<file path="config.mk">
export PLATFORM = ihp-sg13g2
export DESIGN_NAME = if_fetch_stage
export DESIGN_NICKNAME = d
export VERILOG_FILES = /design/src/rtl/mips_pkg.sv /design/src/rtl/if_fetch_stage_if_id_reg.sv /design/src/rtl/if_fetch_stage.sv
export SDC_FILE = /design/constraint.sdc
export NUM_CORES = 1
export LEC_CHECK = 0
export BUFFER_PORTS_ARGS = -buffer_cell sg13g2_buf_2
export CAP_MARGIN = 30
export CORE_MARGIN = 20
export CORE_UTILIZATION = 50
export CTS_BUF_LIST = sg13g2_buf_8
export DETAILED_ROUTE_END_ITERATION = 7
export PLACE_DENSITY_LB_ADDON = 0.05
export SETUP_SLACK_MARGIN = 0.2
export SYNTH_ARGS = -nofsm -noshare
export SYNTH_HDL_FRONTEND = slang
export SYNTH_HIERARCHICAL = 1
export SYNTH_SLANG_ARGS = --single-unit
export TNS_END_PERCENT = 20
</file>
<file path="constraint.sdc">
create_clock -name Clk -period 1.35 [get_ports Clk]
set_input_delay 0.27 -clock Clk [delete_from_list [all_inputs] [get_ports Clk]]
set_output_delay 0.27 -clock Clk [all_outputs]
set_load 0.005 [all_outputs]
</file>
<file path="src/rtl/mips_pkg.sv">
// Shared definitions for the MIPS32 pipeline: fetch FSM encodings,
// the canonical NOP and the reset fetch address.
package mips_pkg;

    localparam logic [31:0] NOP_INSTR        = 32'h0000_0000;
    localparam logic [31:0] RESET_PC_DEFAULT = 32'h0000_0000;

    // Fetch sequencer states
    typedef enum logic [1:0] {
        S_REQ  = 2'd0,  // request outstanding at PC
        S_HOLD = 2'd1,  // response parked in skid buffer while stalled
        S_DROP = 2'd2   // waiting out a request abandoned by a redirect
    } fetch_state_t;

    // Instruction addresses are always word aligned; low bits are dropped.
    function automatic logic [31:0] align_word(input logic [31:0] addr);
        return addr & 32'hFFFF_FFFC;
    endfunction

endpackage

</file>
<file path="src/rtl/if_fetch_stage_if_id_reg.sv">
// IF/ID pipeline register: instruction, PC+4 and valid flag.
// Flush (or reset) inserts a NOP bubble, stall holds, otherwise it loads.
module if_id_reg
    import mips_pkg::*;
(
    input  logic        clk,
    input  logic        rst,
    input  logic        stall,
    input  logic        flush,
    input  logic [31:0] in_instr,
    input  logic [31:0] in_pc4,
    output logic [31:0] instr,
    output logic [31:0] pc4,
    output logic        valid
);

    // Bubble on reset/flush, hold on stall, capture a new instruction otherwise
    always_ff @(posedge clk) begin
        if (rst || flush) begin
            instr <= NOP_INSTR;
            pc4   <= 32'h0;
            valid <= 1'b0;
        end else if (!stall) begin
            instr <= in_instr;
            pc4   <= in_pc4;
            valid <= 1'b1;
        end
    end

endmodule

</file>
<file path="src/rtl/if_fetch_stage.sv">
// IF stage: fetch PC register, instruction-memory req/ack sequencer,
// one-entry skid buffer for responses arriving under stall, and the
// IF/ID pipeline register.
module if_fetch_stage
    import mips_pkg::*;
#(
    parameter logic [31:0] RESET_PC = RESET_PC_DEFAULT
) (
    input  logic        Clk,
    input  logic        Reset,
    input  logic [31:0] Next_PC_IF,
    input  logic        Flush_IF,
    input  logic        Stall_IF,
    output logic [31:0] PC_Plus_4_IF,
    output logic        Imem_Req,
    output logic [31:0] Imem_Addr,
    input  logic        Imem_Ack,
    input  logic [31:0] Imem_Rdata,
    output logic [31:0] Instruction_ID,
    output logic [31:0] PC_Plus_4_ID,
    output logic        Valid_ID
);

    fetch_state_t state, state_next;

    logic [31:0] pc;
    logic [31:0] skid_instr;
    logic [31:0] skid_pc4;
    logic [31:0] redirect_pc;

    // Decoded per-cycle actions
    logic        pc_load;
    logic [31:0] pc_next;
    logic        skid_load;
    logic        redirect_load;
    logic        ifid_stall;
    logic        ifid_flush;
    logic [31:0] ifid_instr;
    logic [31:0] ifid_pc4;

    // PC+4 wraps naturally at 2^32
    assign PC_Plus_4_IF = pc + 32'd4;

    // A request is outstanding whenever we are not parked in the skid
    // buffer; it is only ever withdrawn by reset.
    assign Imem_Req  = !Reset && (state != S_HOLD);
    assign Imem_Addr = pc;

    // Next-state and per-cycle action decode; priority is Flush over Stall
    always_comb begin
        state_next    = state;
        pc_load       = 1'b0;
        pc_next       = Next_PC_IF;
        skid_load     = 1'b0;
        redirect_load = 1'b0;
        ifid_stall    = 1'b0;
        ifid_flush    = 1'b0;
        ifid_instr    = Imem_Rdata;
        ifid_pc4      = PC_Plus_4_IF;

        case (state)
            S_REQ: begin
                if (Imem_Ack) begin
                    if (Flush_IF) begin
                        // Fetched instruction is on the wrong path
                        ifid_flush = 1'b1;
                        pc_load    = 1'b1;
                    end else if (Stall_IF) begin
                        // Response cannot enter IF/ID yet; park it
                        skid_load  = 1'b1;
                        ifid_stall = 1'b1;
                        state_next = S_HOLD;
                    end else begin
                        pc_load    = 1'b1;
                    end
                end else begin
                    if (Flush_IF) begin
                        // Request cannot be withdrawn; remember the target
                        redirect_load = 1'b1;
                        ifid_flush    = 1'b1;
                        state_next    = S_DROP;
                    end else if (Stall_IF) begin
                        ifid_stall = 1'b1;
                    end else begin
                        ifid_flush = 1'b1;
                    end
                end
            end

            S_DROP: begin
                if (Stall_IF && !Flush_IF) begin
                    ifid_stall = 1'b1;
                end else begin
                    ifid_flush = 1'b1;
                end

                if (Imem_Ack) begin
                    // Abandoned response arrives; discard it and redirect
                    pc_load    = 1'b1;
                    pc_next    = Flush_IF ? Next_PC_IF : redirect_pc;
                    state_next = S_REQ;
                end else if (Flush_IF) begin
                    redirect_load = 1'b1;
                end
            end

            S_HOLD: begin
                if (Flush_IF) begin
                    ifid_flush = 1'b1;
                    pc_load    = 1'b1;
                    state_next = S_REQ;
                end else if (Stall_IF) begin
                    ifid_stall = 1'b1;
                end else begin
                    // Release the parked instruction into IF/ID
                    ifid_instr = skid_instr;
                    ifid_pc4   = skid_pc4;
                    pc_load    = 1'b1;
                    state_next = S_REQ;
                end
            end

            default: begin
                state_next = S_REQ;
                ifid_flush = 1'b1;
            end
        endcase
    end

    // Fetch state register
    always_ff @(posedge Clk) begin
        if (Reset) begin
            state <= S_REQ;
        end else begin
            state <= state_next;
        end
    end

    // Fetch PC; loaded addresses are forced word aligned
    always_ff @(posedge Clk) begin
        if (Reset) begin
            pc <= RESET_PC;
        end else if (pc_load) begin
            pc <= align_word(pc_next);
        end
    end

    // Skid buffer holding a response that arrived during a stall
    always_ff @(posedge Clk) begin
        if (Reset) begin
            skid_instr <= NOP_INSTR;
            skid_pc4   <= 32'h0;
        end else if (skid_load) begin
            skid_instr <= Imem_Rdata;
            skid_pc4   <= PC_Plus_4_IF;
        end
    end

    // Redirect target captured while an abandoned request drains
    always_ff @(posedge Clk) begin
        if (Reset) begin
            redirect_pc <= 32'h0;
        end else if (redirect_load) begin
            redirect_pc <= Next_PC_IF;
        end
    end

    if_id_reg u_if_id_reg (
        .clk      (Clk),
        .rst      (Reset),
        .stall    (ifid_stall),
        .flush    (ifid_flush),
        .in_instr (ifid_instr),
        .in_pc4   (ifid_pc4),
        .instr    (Instruction_ID),
        .pc4      (PC_Plus_4_ID),
        .valid    (Valid_ID)
    );

endmodule

</file>
==> results of run 1 <==
==> final timing paths <==
check,slack [ns],endpoint,from
worst max-delay path,-0.33,PC_Plus_4_IF[22],Imem_Addr[5]
worst min-delay path,0.11,state[1],Imem_Ack
worst max register to register,-0.29,u_if_id_reg/pc4[20],Imem_Addr[5]
worst min register to register,0.29,u_if_id_reg/valid,u_if_id_reg/valid
==> timing repair <==
action,CTS,global route
pin swaps,45,91
setup endpoints to repair,172,162
setup buffers,46,11
gates resized for setup,82,102
==> placed cells by master (no fill, tap or decap), drive strengths merged <==
cell,count
xor2,15
and3,5
and2,6
buf,488
nor2b,2
dfrbpq,189
nand4,12
nand3b,2
nand2,200
xnor2,13
nor4,2
nor2,106
nand2b,66
and4,2
tiehi,189
nand3,15
or2,2
nor3,44
mux2,74
a21oi,168
tielo,6
o21ai,22
inv,29
==> critical path, cell delays in order, from the launching register on <==
cell and delay (ns):
dfrbpq_1 0.18, nand4_1 0.15, buf_4 0.12, nor3_2 0.09, buf_8 0.11, buf_8 0.07
nand3_1 0.08, xor2_1 0.14, inv_1 0.08, buf_2 0.09
==> sequential cells by signal, indices dropped and copies added (netlist names) <==
signal and cells:
u_if_id_reg/valid 1, skid_instr 32, u_if_id_reg/pc4 32, redirect_pc 30, u_if_id_reg/instr 32, Imem_Addr 30, state 2, skid_pc4 30
==> cells by family after synthesis <==
family / synth area share [%]
AO/OA/AOI/OAI: 11.16
XOR/XNOR: 2.272
buffers and inverters: 6.248
flip-flops: 51.76
multiplexers: 7.506
other: 0.1217
AND/OR/NAND/NOR: 20.94
==> metrics by stage <==
step           area, um2  utilization (%)  TNS [ns]
2_1_floorplan      19310                -         0
3_3_place_gp       22050            63.09   -0.5376
3_5_place_dp       22050            63.09    -1.102
4_1_cts            23970            68.60    -9.091
5_1_grt            24740            70.81    -17.18
6_report           24740            70.81    -9.273
==> final cells by class <==
type	count	area, um2	share of cell area [%]
Clock buffer	49	1156	4.672
Clock inverter	3	16.33	0.06601
Inverter	26	154.2	0.6234
Multi-Input combinational cell	756	7985	32.28
Sequential cell	189	9270	37.47
Tie cell	195	1415	5.721
Timing Repair Buffer	439	4743	19.17
==> metal layers <==
| metal | wire length, um | track usage, % |
|---|---|---|
| Metal2 | 20550 | 23.26 |
| Metal3 | 17500 | 15.92 |
| Metal4 | 658 | 0 |
| Metal5 | 9 | 0 |
==> where the power goes <==
group	switching (mW)	internal (mW)
registers	0.0780	7.89
logic	0.740	0.644
clock network	1.59	2.66
==> metrics.yaml, run 1 <==
critical_path:
  r2r_cells: 15
  end_kind: "output port"
  worstPathMaxFanout: 7
  required_ns: 1.08
  critPathKind: "reg2out"
  start_kind: "flop"
  critPathArrivalTime_ns: 1.41
synthesis:
  synth_area_um2: 17890
  syn_inst: 1064
  ys.flop_type: "dfrbpq_1"
  synth_seq_cells: 189
  synth.most_common_cell: "nand2_1"
  avgSynthCellArea_um2: 16.81
  synth_cell_types: 30
  yosysSeqAreaShare_pct: 51.76
  yosys_warnings: 4
  synth_commonest_cells: "200 x nand2_1, 189 x dfrbpq_1, 118 x a21oi_1"
  ys_top_cells_by_area: "dfrbpq_1 52%, nand2_1 8.1%, mux2_1 7.5%"
  yosysTopAreaCell: "dfrbpq_1"
  synth_top_area_share_pct: 51.76
pwr:
  peakVddDrop_v: 0.007938
  p_per_area_nw_per_um2: 549.9
  leakagePower_nw: 796.9
  p_total_mw: 13.60
detailed_routing:
  postRouteAntennaNets: 0
  drc: 0
  initialDrtViolationCount: 470
  first_pass_iters: 5
  drt_wl_total_um: 38720
  avgRoutedWirePerCell_um: 23.37
  dr_total_vias: 8502
  viasPerCell: 5.131
clock_network:
  clock_sinks: 189
  root_buffer: "buf_8"
  clk_pin_slew_ns: 0.03
  worstSkewPairLatency_ns: 0.31
  cts_tree: "done"
  cts_buffers: 49
  htreeDepth: 5
  cts_hold_buf: 0
  cts_buffer_depth: 3
outcome:
  status: "finished, violations left"
  violations: "fanout limit, setup timing"
finish:
  antenna_cells: 0
  layout-drive-gt1-share_pct: 31.08
  area_growth_pct: 38.30
  final_cells: 1657
  nets: 1725
  n_fill_cell: 1716
timing:
  finalHoldViolCount: 0
  clock_skew_ns: 0.008383
  rsz0062_at_grt: "true"
  fmax_mhz: 593.9
  fin_crit_sh_pct: 124.7
  slew_violations: 0
  finalSetupViolCount: 51
  hold_slack_ns: 0.1103
  finalCriticalPeriod_ns: 1.684
  tightest_slew_ns: 0.2107
  relSlewSlack_pct: 91.60
  worst_slack_ns: -0.3338
  drv_fanout: 1
global_route:
  grt_pass1_vias: 8984
  grt_antenna_before_repair: 0
  track_usage_pct: 9.607
  overflow: 0
  grt_pass1_wl_um: 58490
  grt_max_degree: 17
die:
  rows: 49
  n_tap_cell: 0
  core_um2: 34940
  initial_core_util_pct: 51.20
  ios: 199
  fp.dieH_um: 229.1
  die_area_um2: 52510
  die_w_um: 229.1
min_path:
  holdCritPathClass: "in2reg"
  whs_path_depth: 2
placed_design:
  dp.cells: 1548
  dp_hpwl_um: 30010
  io_buffers: 192
  dp_slack_ns: -0.07314
  gp_congestion: 0.5316
flow_run:
  maxCapViolCount: 0
No activity file was read; power rests on OpenSTA's default activity.
==> run 2: changes to the inputs <==
--- a/config.mk
+++ b/config.mk
@@ -7,11 +7,11 @@
 export LEC_CHECK = 0
 export BUFFER_PORTS_ARGS = -buffer_cell sg13g2_buf_2
 export CAP_MARGIN = 30
-export CORE_MARGIN = 20
+export CORE_MARGIN = 30
 export CORE_UTILIZATION = 50
 export CTS_BUF_LIST = sg13g2_buf_8
 export DETAILED_ROUTE_END_ITERATION = 7
-export PLACE_DENSITY_LB_ADDON = 0.05
+export PLACE_DENSITY = 0.78
 export SETUP_SLACK_MARGIN = 0.2
 export SYNTH_ARGS = -nofsm -noshare
 export SYNTH_HDL_FRONTEND = slang
==> run 2 against run 1 <==
  * The flow still finishes with violations (fanout limit, setup timing)
  * Utilization fell by 0.10 points
  * Sequential power barely moved
  * Die area rose by 18%
  * Sequential share of layout area rose by 0.070 points
  * Count of clock-buffer cells in the layout did not move
  * Worst hold slack improved by 0.0014 ns
  * Via count rose by 6.0%
  * Combinational power rose by 4%
  * First-iteration DRC count rose by 6.4%
  * Worst setup slack got worse by 0.064 ns
  * Total power rose by 0.54%
  * Flip-flop and latch count did not move
  * Critical path type unchanged
  * Critical endpoint is now PC_Plus_4_IF[29]
==> metrics.yaml, run 2 (synthesis gave the netlist of run 1 again) <==
clock_network:
  clk_pin_slew_ns: 0.03  # about the same
  cts_buffer_depth: 3  # unchanged
  cts_buffers: 49  # unchanged
  clock_sinks: 189  # unchanged
  cts_tree: "done"
  root_buffer: "buf_8"
  worstSkewPairLatency_ns: 0.31  # about the same
  htreeDepth: 5  # unchanged
detailed_routing:
  dr_total_vias: 9010  # +6.0%
  postRouteAntennaNets: 0  # unchanged
  avgRoutedWirePerCell_um: 25.98  # +11%
  drc: 0  # unchanged
  viasPerCell: 5.398  # +5.2%
  drt_wl_total_um: 43350  # +12%
  first_pass_iters: 5  # unchanged
  initialDrtViolationCount: 500  # +6.4%
global_route:
  grt_pass1_vias: 9042  # +0.65%
  grt_max_degree: 17  # unchanged
  overflow: 0  # unchanged
  grt_pass1_wl_um: 61990  # +6.0%
  track_usage_pct: 8.688  # -0.92 points
  grt_antenna_before_repair: 0  # unchanged
finish:
  area_growth_pct: 38.10
  nets: 1736  # +0.64%
  final_cells: 1669  # +0.72%
  layout-drive-gt1-share_pct: 29.24  # -1.8 points
  antenna_cells: 0  # unchanged
  multiInputGateArea_um2: 7753  # -2.9%
  final_area_um2: 24700  # -0.15%
  seq_area_um2: 9273  # about the same
  final_common_cell: "buf_2"
  n_fill_cell: 1541  # -10%
  reg_top3: "skid_instr x32, u_if_id_reg/instr x32, u_if_id_reg/pc4 x32"
  final_cell_mix: "249 x buf_2, 193 x nand2_1, 189 x tiehi, 181 x dfrbpq_1, 129 x buf_1"
  utilization_pct: 70.70  # -0.10 points
critical_path:
  end_kind: "output port"
  reg2reg_from: "Imem_Addr[4]"
  critPathSlowestCell: "dfrbpq_2"
  cp_slowest_stage_delay_ns: 0.20  # +0.02 ns
  r2r_cells: 16  # +1
  crit_path_end: "PC_Plus_4_IF[29]"
  cp_cell_sequence: "nand4_1, buf_4, nor3_2, buf_8, buf_8, nand3_1, xnor2_1, inv_1, buf_2"
  r2r-end: "u_if_id_reg/pc4[22]"
  crit_top_cell: "buf_8"
  critPathArrivalTime_ns: 1.48  # +0.07 ns
  crit_start: "Imem_Addr[4]"
  start_kind: "flop"
  ff2ff_setup_slack_ns: -0.39  # -0.10 ns
  worstPathMaxFanout: 8  # +1
  critPathKind: "reg2out"
  required_ns: 1.08  # about the same
die:
  die_area_um2: 62070  # +18%
  die_w_um: 249.1  # +8.7%
  fp.dieH_um: 249.1  # +8.7%
  ios: 199  # unchanged
  core_um2: 34940  # unchanged
  rows: 49  # unchanged
  n_tap_cell: 0  # unchanged
  initial_core_util_pct: 51.20  # unchanged
pwr:
  p_per_area_nw_per_um2: 553.7  # +0.68%
  peakVddDrop_v: 0.01331  # +68%
  leakagePower_nw: 834.0  # +4.7%
  p_total_mw: 13.68  # +0.54%
timing:
  finalCriticalPeriod_ns: 1.748  # +0.06385 ns
  relSlewSlack_pct: 91.33  # -0.27 points
  fin_crit_sh_pct: 129.5  # +4.7 points
  fmax_mhz: 572.2  # -3.7%
  slew_violations: 0  # unchanged
  tightest_slew_ns: 0.2175  # +0.006844 ns
  worst_slack_ns: -0.3977  # -0.06385 ns
  finalHoldViolCount: 0  # unchanged
  rsz0062_at_grt: "true"
  clock_skew_ns: 0.007941  # -0.0004422 ns
  drv_fanout: 1  # unchanged
  finalSetupViolCount: 57  # +12%
min_path:
  holdCritPathClass: "in2reg"
outcome:
  violations: "fanout limit, setup timing"
  status: "finished, violations left"
flow_run:
  maxCapViolCount: 0  # unchanged
placed_design:
  gp_congestion: 0.5296  # -0.38%
  io_buffers: 192  # unchanged
  dp.cells: 1538  # -0.65%
  placed_cell_area_um2: 21900  # -0.66%
  dp_hpwl_um: 32460  # +8.2%
  dp_slack_ns: -0.1386  # -0.06550 ns
==> run 2: cell types whose count changed in the layout (fill, tap and decap cells not counted), moves of 6 or more <==
cell,before,now
nor3_2,31,7
buf_1,135,129
nor2_2,26,6
buf_8,78,92
nor3_1,13,37
inv_1,22,28
nor2_1,80,100
==> run 2: worst min-delay path by stage <==
stage	cells after the start	from	end	slack [ns]
2_1_floorplan	2	redirect_pc[10]	redirect_pc[10]	0.28
3_3_place_gp	2	u_if_id_reg/instr[29]	u_if_id_reg/instr[29]	0.28
3_5_place_dp	2	u_if_id_reg/valid	u_if_id_reg/valid	0.29
4_1_cts	2	Imem_Ack	state[1]	0.09
5_1_grt	2	Imem_Ack	state[1]	0.08
6_report	2	Imem_Ack	state[1]	0.11
==> run 2: final cells by class <==
| cell class | count | area share [%] |
|---|---|---|
| flip-flops and latches | 189 | 37.54 |
| multi-input cells | 756 | 31.38 |
| repair buffers | 450 | 19.99 |
| tie cells | 195 | 5.729 |
| clock buffers | 49 | 4.679 |
| inverters | 26 | 0.5876 |
| clock inverters | 4 | 0.08814 |
==> run 2: layer usage <==
layer	GRT usage [%]	wire (um)	vias to the layer above
Metal5	0	0	-
Metal4	0.4533	1554	0
Metal3	13.23	17970	200
Metal2	22.03	23830	4121
Metal1	-	-	4689
==> run 2: repair_timing <==
item	4_1_cts	5_1_grt
gates resized for setup	77	96
pin swaps	49	60
cloned	0	0
hold buffers	0	0
endpoints found under the setup margin	159	189
setup buffers	49	29
==> run 2: where the power goes <==
part	internal, mW	switching (mW)
registers	7.89	0.0838
clock network	2.67	1.60
logic	0.676	0.755
total	11.2	2.44
==> run 2: worst max-delay path, delay by kind of cell, from the launching register on <==
kind                   cells  cell delay, ns
buffers and inverters      5            0.49
AND/OR/NAND/NOR            3            0.34
XOR/XNOR                   1            0.14
flip-flops                 1            0.20
==> run 2: per-stage QoR <==
step	hold slack [ns]	TNS [ns]
final	0.1117	-10.51
after global routing	0.07655	-16.67
after floorplan	0.2773	0
after detailed placement	0.2860	-2.066
after global placement	0.2789	-0.3781
after CTS	0.08743	-7.514
==> run 3: changes to the inputs <==
--- a/config.mk
+++ b/config.mk
@@ -11,10 +11,9 @@
 export CORE_UTILIZATION = 50
 export CTS_BUF_LIST = sg13g2_buf_8
 export DETAILED_ROUTE_END_ITERATION = 7
-export PLACE_DENSITY = 0.78
+export PLACE_DENSITY = 0.79
 export SETUP_SLACK_MARGIN = 0.2
 export SYNTH_ARGS = -nofsm -noshare
 export SYNTH_HDL_FRONTEND = slang
-export SYNTH_HIERARCHICAL = 1
 export SYNTH_SLANG_ARGS = --single-unit
 export TNS_END_PERCENT = 20
==> run 3 against run 2 <==
  * The flow still finishes with violations (fanout limit, setup timing)
  * Fmax shrank 1.4%
  * Die area shrank 3.0%
  * Flip-flop and latch count shrank 2
  * Clock power is essentially flat
  * Total power shrank 1.8%
  * Register-to-register slack gained 0.28 ns
  * First-iteration DRC count grew 30%
  * Clock skew shrank 0.0022 ns
  * Worst hold slack gained 0.028 ns
  * Critical path type unchanged
  * Critical endpoint is now PC_Plus_4_IF[27]
  * Largest power group unchanged
==> metrics.yaml, run 3 <==
synthesis:
  ys.flop_type: "dfrbpq_1"
  synth.most_common_cell: "dfrbpq_1"
  synth_seq_cells: 187  # -1.1%
  syn_inst: 1050  # -1.3%
  synth_commonest_cells: "187 x dfrbpq_1, 159 x nand2_1, 134 x nor2_1"
  avgSynthCellArea_um2: 16.37  # -2.7%
  yosysSeqAreaShare_pct: 53.31  # +1.6 points
  synth_cell_types: 33  # +10%
  synth_top_area_share_pct: 53.31  # +1.6 points
  yosys_warnings: 1  # -3
  yosysTopAreaCell: "dfrbpq_1"
  synth_area_um2: 17180  # -3.9%
  ys_top_cells_by_area: "dfrbpq_1 53%, nand2_1 6.7%, nor2_1 5.7%"
pwr:
  leakagePower_nw: 792.9  # -4.9%
  p_per_area_nw_per_um2: 576.3  # +4.1%
  peakVddDrop_v: 0.008583  # -36%
die:
  initial_core_util_pct: 51.25  # +0.053 points
  rows: 48  # -2.0%
  die_w_um: 245.4  # -1.5%
  ios: 199  # unchanged
  n_tap_cell: 0  # unchanged
  core_um2: 33530  # -4.0%
  die_area_um2: 60210  # -3.0%
  fp.dieH_um: 245.4  # -1.5%
placed_design:
  dp.cells: 1526  # -0.78%
  io_buffers: 190  # -1.0%
  dp_slack_ns: -0.1306  # +0.008046 ns
  gp_congestion: 0.5372  # +1.4%
  dp_hpwl_um: 33670  # +3.7%
critical_path:
  critPathKind: "reg2out"
  start_kind: "flop"
  path_buf_inv: 5  # unchanged
  crit_top_cell: "buf_2"
  worstPathMaxFanout: 8  # unchanged
  cp_slowest_stage_delay_ns: 0.19  # about the same
  reg2reg_from: "Imem_Addr[4]"
  cp_cell_sequence: "nand4_1, buf_2, buf_2, or4_1, buf_8, or4_1, xor2_1, inv_1, buf_2"
  critPathArrivalTime_ns: 1.50  # +0.02 ns
  critPathSlowestCell: "or4_1"
  end_kind: "output port"
  required_ns: 1.08  # about the same
  crit_start: "Imem_Addr[4]"
  crit_family: "simple AND/OR/NAND/NOR gates"
clock_network:
  clk_pin_slew_ns: 0.03  # about the same
  cts_buffer_depth: 3  # unchanged
  worstSkewPairLatency_ns: 0.31  # about the same
  htreeDepth: 5  # unchanged
  root_buffer: "buf_8"
  clock_sinks: 187  # -1.1%
  cts_tree: "done"
  cts_buffers: 49  # unchanged
global_route:
  use_metal3_pct: 13.49  # +0.26 points
  track_usage_pct: 8.992  # +0.30 points
  metal4_usage_pct: 0.2833  # -0.17 points
  grt_max_degree: 17  # unchanged
  grt_pass1_wl_um: 62910  # +1.5%
  overflow: 0  # unchanged
  grt_pass1_vias: 8922  # -1.3%
  grtUsagemetal2_pct: 23.26  # +1.2 points
  grt_busiest_layer: "Metal2"
  grt_antenna_before_repair: 0  # unchanged
timing:
  worst_slack_ns: -0.4224  # -0.02477 ns
  hold_slack_ns: 0.1397  # +0.02802 ns
  finalSetupViolCount: 46  # -19%
  rsz0062_at_grt: "true"
  fmax_mhz: 564.2  # -1.4%
  slew_violations: 0  # unchanged
  clock_skew_ns: 0.005719  # -0.002222 ns
  fin_crit_sh_pct: 131.3  # +1.8 points
  relSlewSlack_pct: 89.93  # -1.4 points
  drv_fanout: 1  # unchanged
  tightest_slew_ns: 0.2524  # +0.03489 ns
  finalHoldViolCount: 0  # unchanged
  finalCriticalPeriod_ns: 1.772  # +0.02477 ns
finish:
  reg_top3: "skid_instr x32, u_if_id_reg.instr x32"
  area_growth_pct: 35.61
  layout-drive-gt1-share_pct: 24.71  # -4.5 points
  n_fill_cell: 1566  # +1.6%
  final_cells: 1611  # -3.5%
  nets: 1676  # -3.5%
  final_common_cell: "buf_2"
  multiInputGateArea_um2: 7287  # -6.0%
  antenna_cells: 0  # unchanged
  final_cell_mix: "242 x buf_2, 187 x tiehi, 182 x dfrbpq_1, 153 x nand2_1, 145 x buf_1"
  seq_area_um2: 9170  # -1.1%
min_path:
  hp-start: "Imem_Rdata[20]"
  holdCritPathClass: "in2reg"
detailed_routing:
  viasPerCell: 5.546  # +2.7%
  avgRoutedWirePerCell_um: 26.51  # +2.0%
  postRouteAntennaNets: 0  # unchanged
  dr_total_vias: 8935  # -0.83%
  first_pass_iters: 4  # -1
  drc: 0  # unchanged
  drt_wl_total_um: 42700  # -1.5%
  initialDrtViolationCount: 651  # +30%
flow_run:
  maxCapViolCount: 0  # unchanged
outcome:
  violations: "fanout limit, setup timing"
  status: "finished, violations left"
## run 3: cell count changes after synthesis, moves of 15 or more
cell | before | now
nand2b_1 | 66 | 15
a21oi_2 | 50 | 0
nand2_1 | 200 | 159
mux2_1 | 74 | 36
nor3_1 | 41 | 76
a221oi_1 | 0 | 32
and2_1 | 6 | 38
nor2_1 | 104 | 134
a21oi_1 | 118 | 90
o21ai_1 | 22 | 41
buf_1 | 53 | 70
a22oi_1 | 0 | 15
## run 3: worst min-delay path: stages
cell     delay (ns)
buf_2          0.06
nand2_1        0.03
a21oi_1        0.05
## run 3: worst paths after layout
check | endpoint | slack [ns] | cells after the start
worst max-delay path | PC_Plus_4_IF[27] | -0.42 | 9
worst min-delay path | skid_instr[20] | 0.14 | 3
worst max register to register | u_if_id_reg.pc4[27] | -0.11 | 10
worst min register to register | redirect_pc[31] | 0.30 | 2
## run 3: area by class of cell
cell class	instances	area share, %
inverter	22	0.5216
sequential	187	39.35
tie	193	6.011
clock inverter	6	0.1401
multi-input combinational	731	31.27
timing repair buffer	423	17.75
clock buffer	49	4.959
## run 3: stage by stage
stage	instance area, um2	util (%)	total power [mW]	setup TNS, ns
global route	23300	69.50	13.83	-15.16
CTS	22540	67.21	13.35	-8.951
detailed placement	21070	62.82	9.090	-1.373
finish	23300	69.50	13.43	-9.065
global placement	21050	62.78	9.053	-0.5095
floorplan	18650	-	8.563	0
## run 3: metal layers
metal / up-vias / wire length, um
Metal2: 4056 / 23250
Metal4: 0 / 1605
Metal5: - / 0
Metal1: 4630 / -
Metal3: 249 / 17850
## run 3: power breakdown
group | switching, mW | internal [mW]
sequential | 0.0824 | 7.82
clock | 1.59 | 2.67
combinational | 0.721 | 0.546
## run 3: what timing repair did
item,in CTS,in global routing
hold buffers,0,0
pin swaps,25,61
setup buffers,20,10
resized for setup,40,106
setup endpoints to repair,152,172
## run 3: cells by family (layout without fill, tap and decap cells)
logic type / Yosys count / after routing / synth area share (%)
DFF: 187 / 187 / 53.31
AOI/OAI and AO/OA: 184 / 184 / 11.01
muxes: 36 / 36 / 3.801
buffers and inverters: 130 / 500 / 6.230
other: 2 / 193 / 0.08447
xor gates and xnor gates: 29 / 29 / 2.450
and+or+nand+nor: 482 / 482 / 23.11
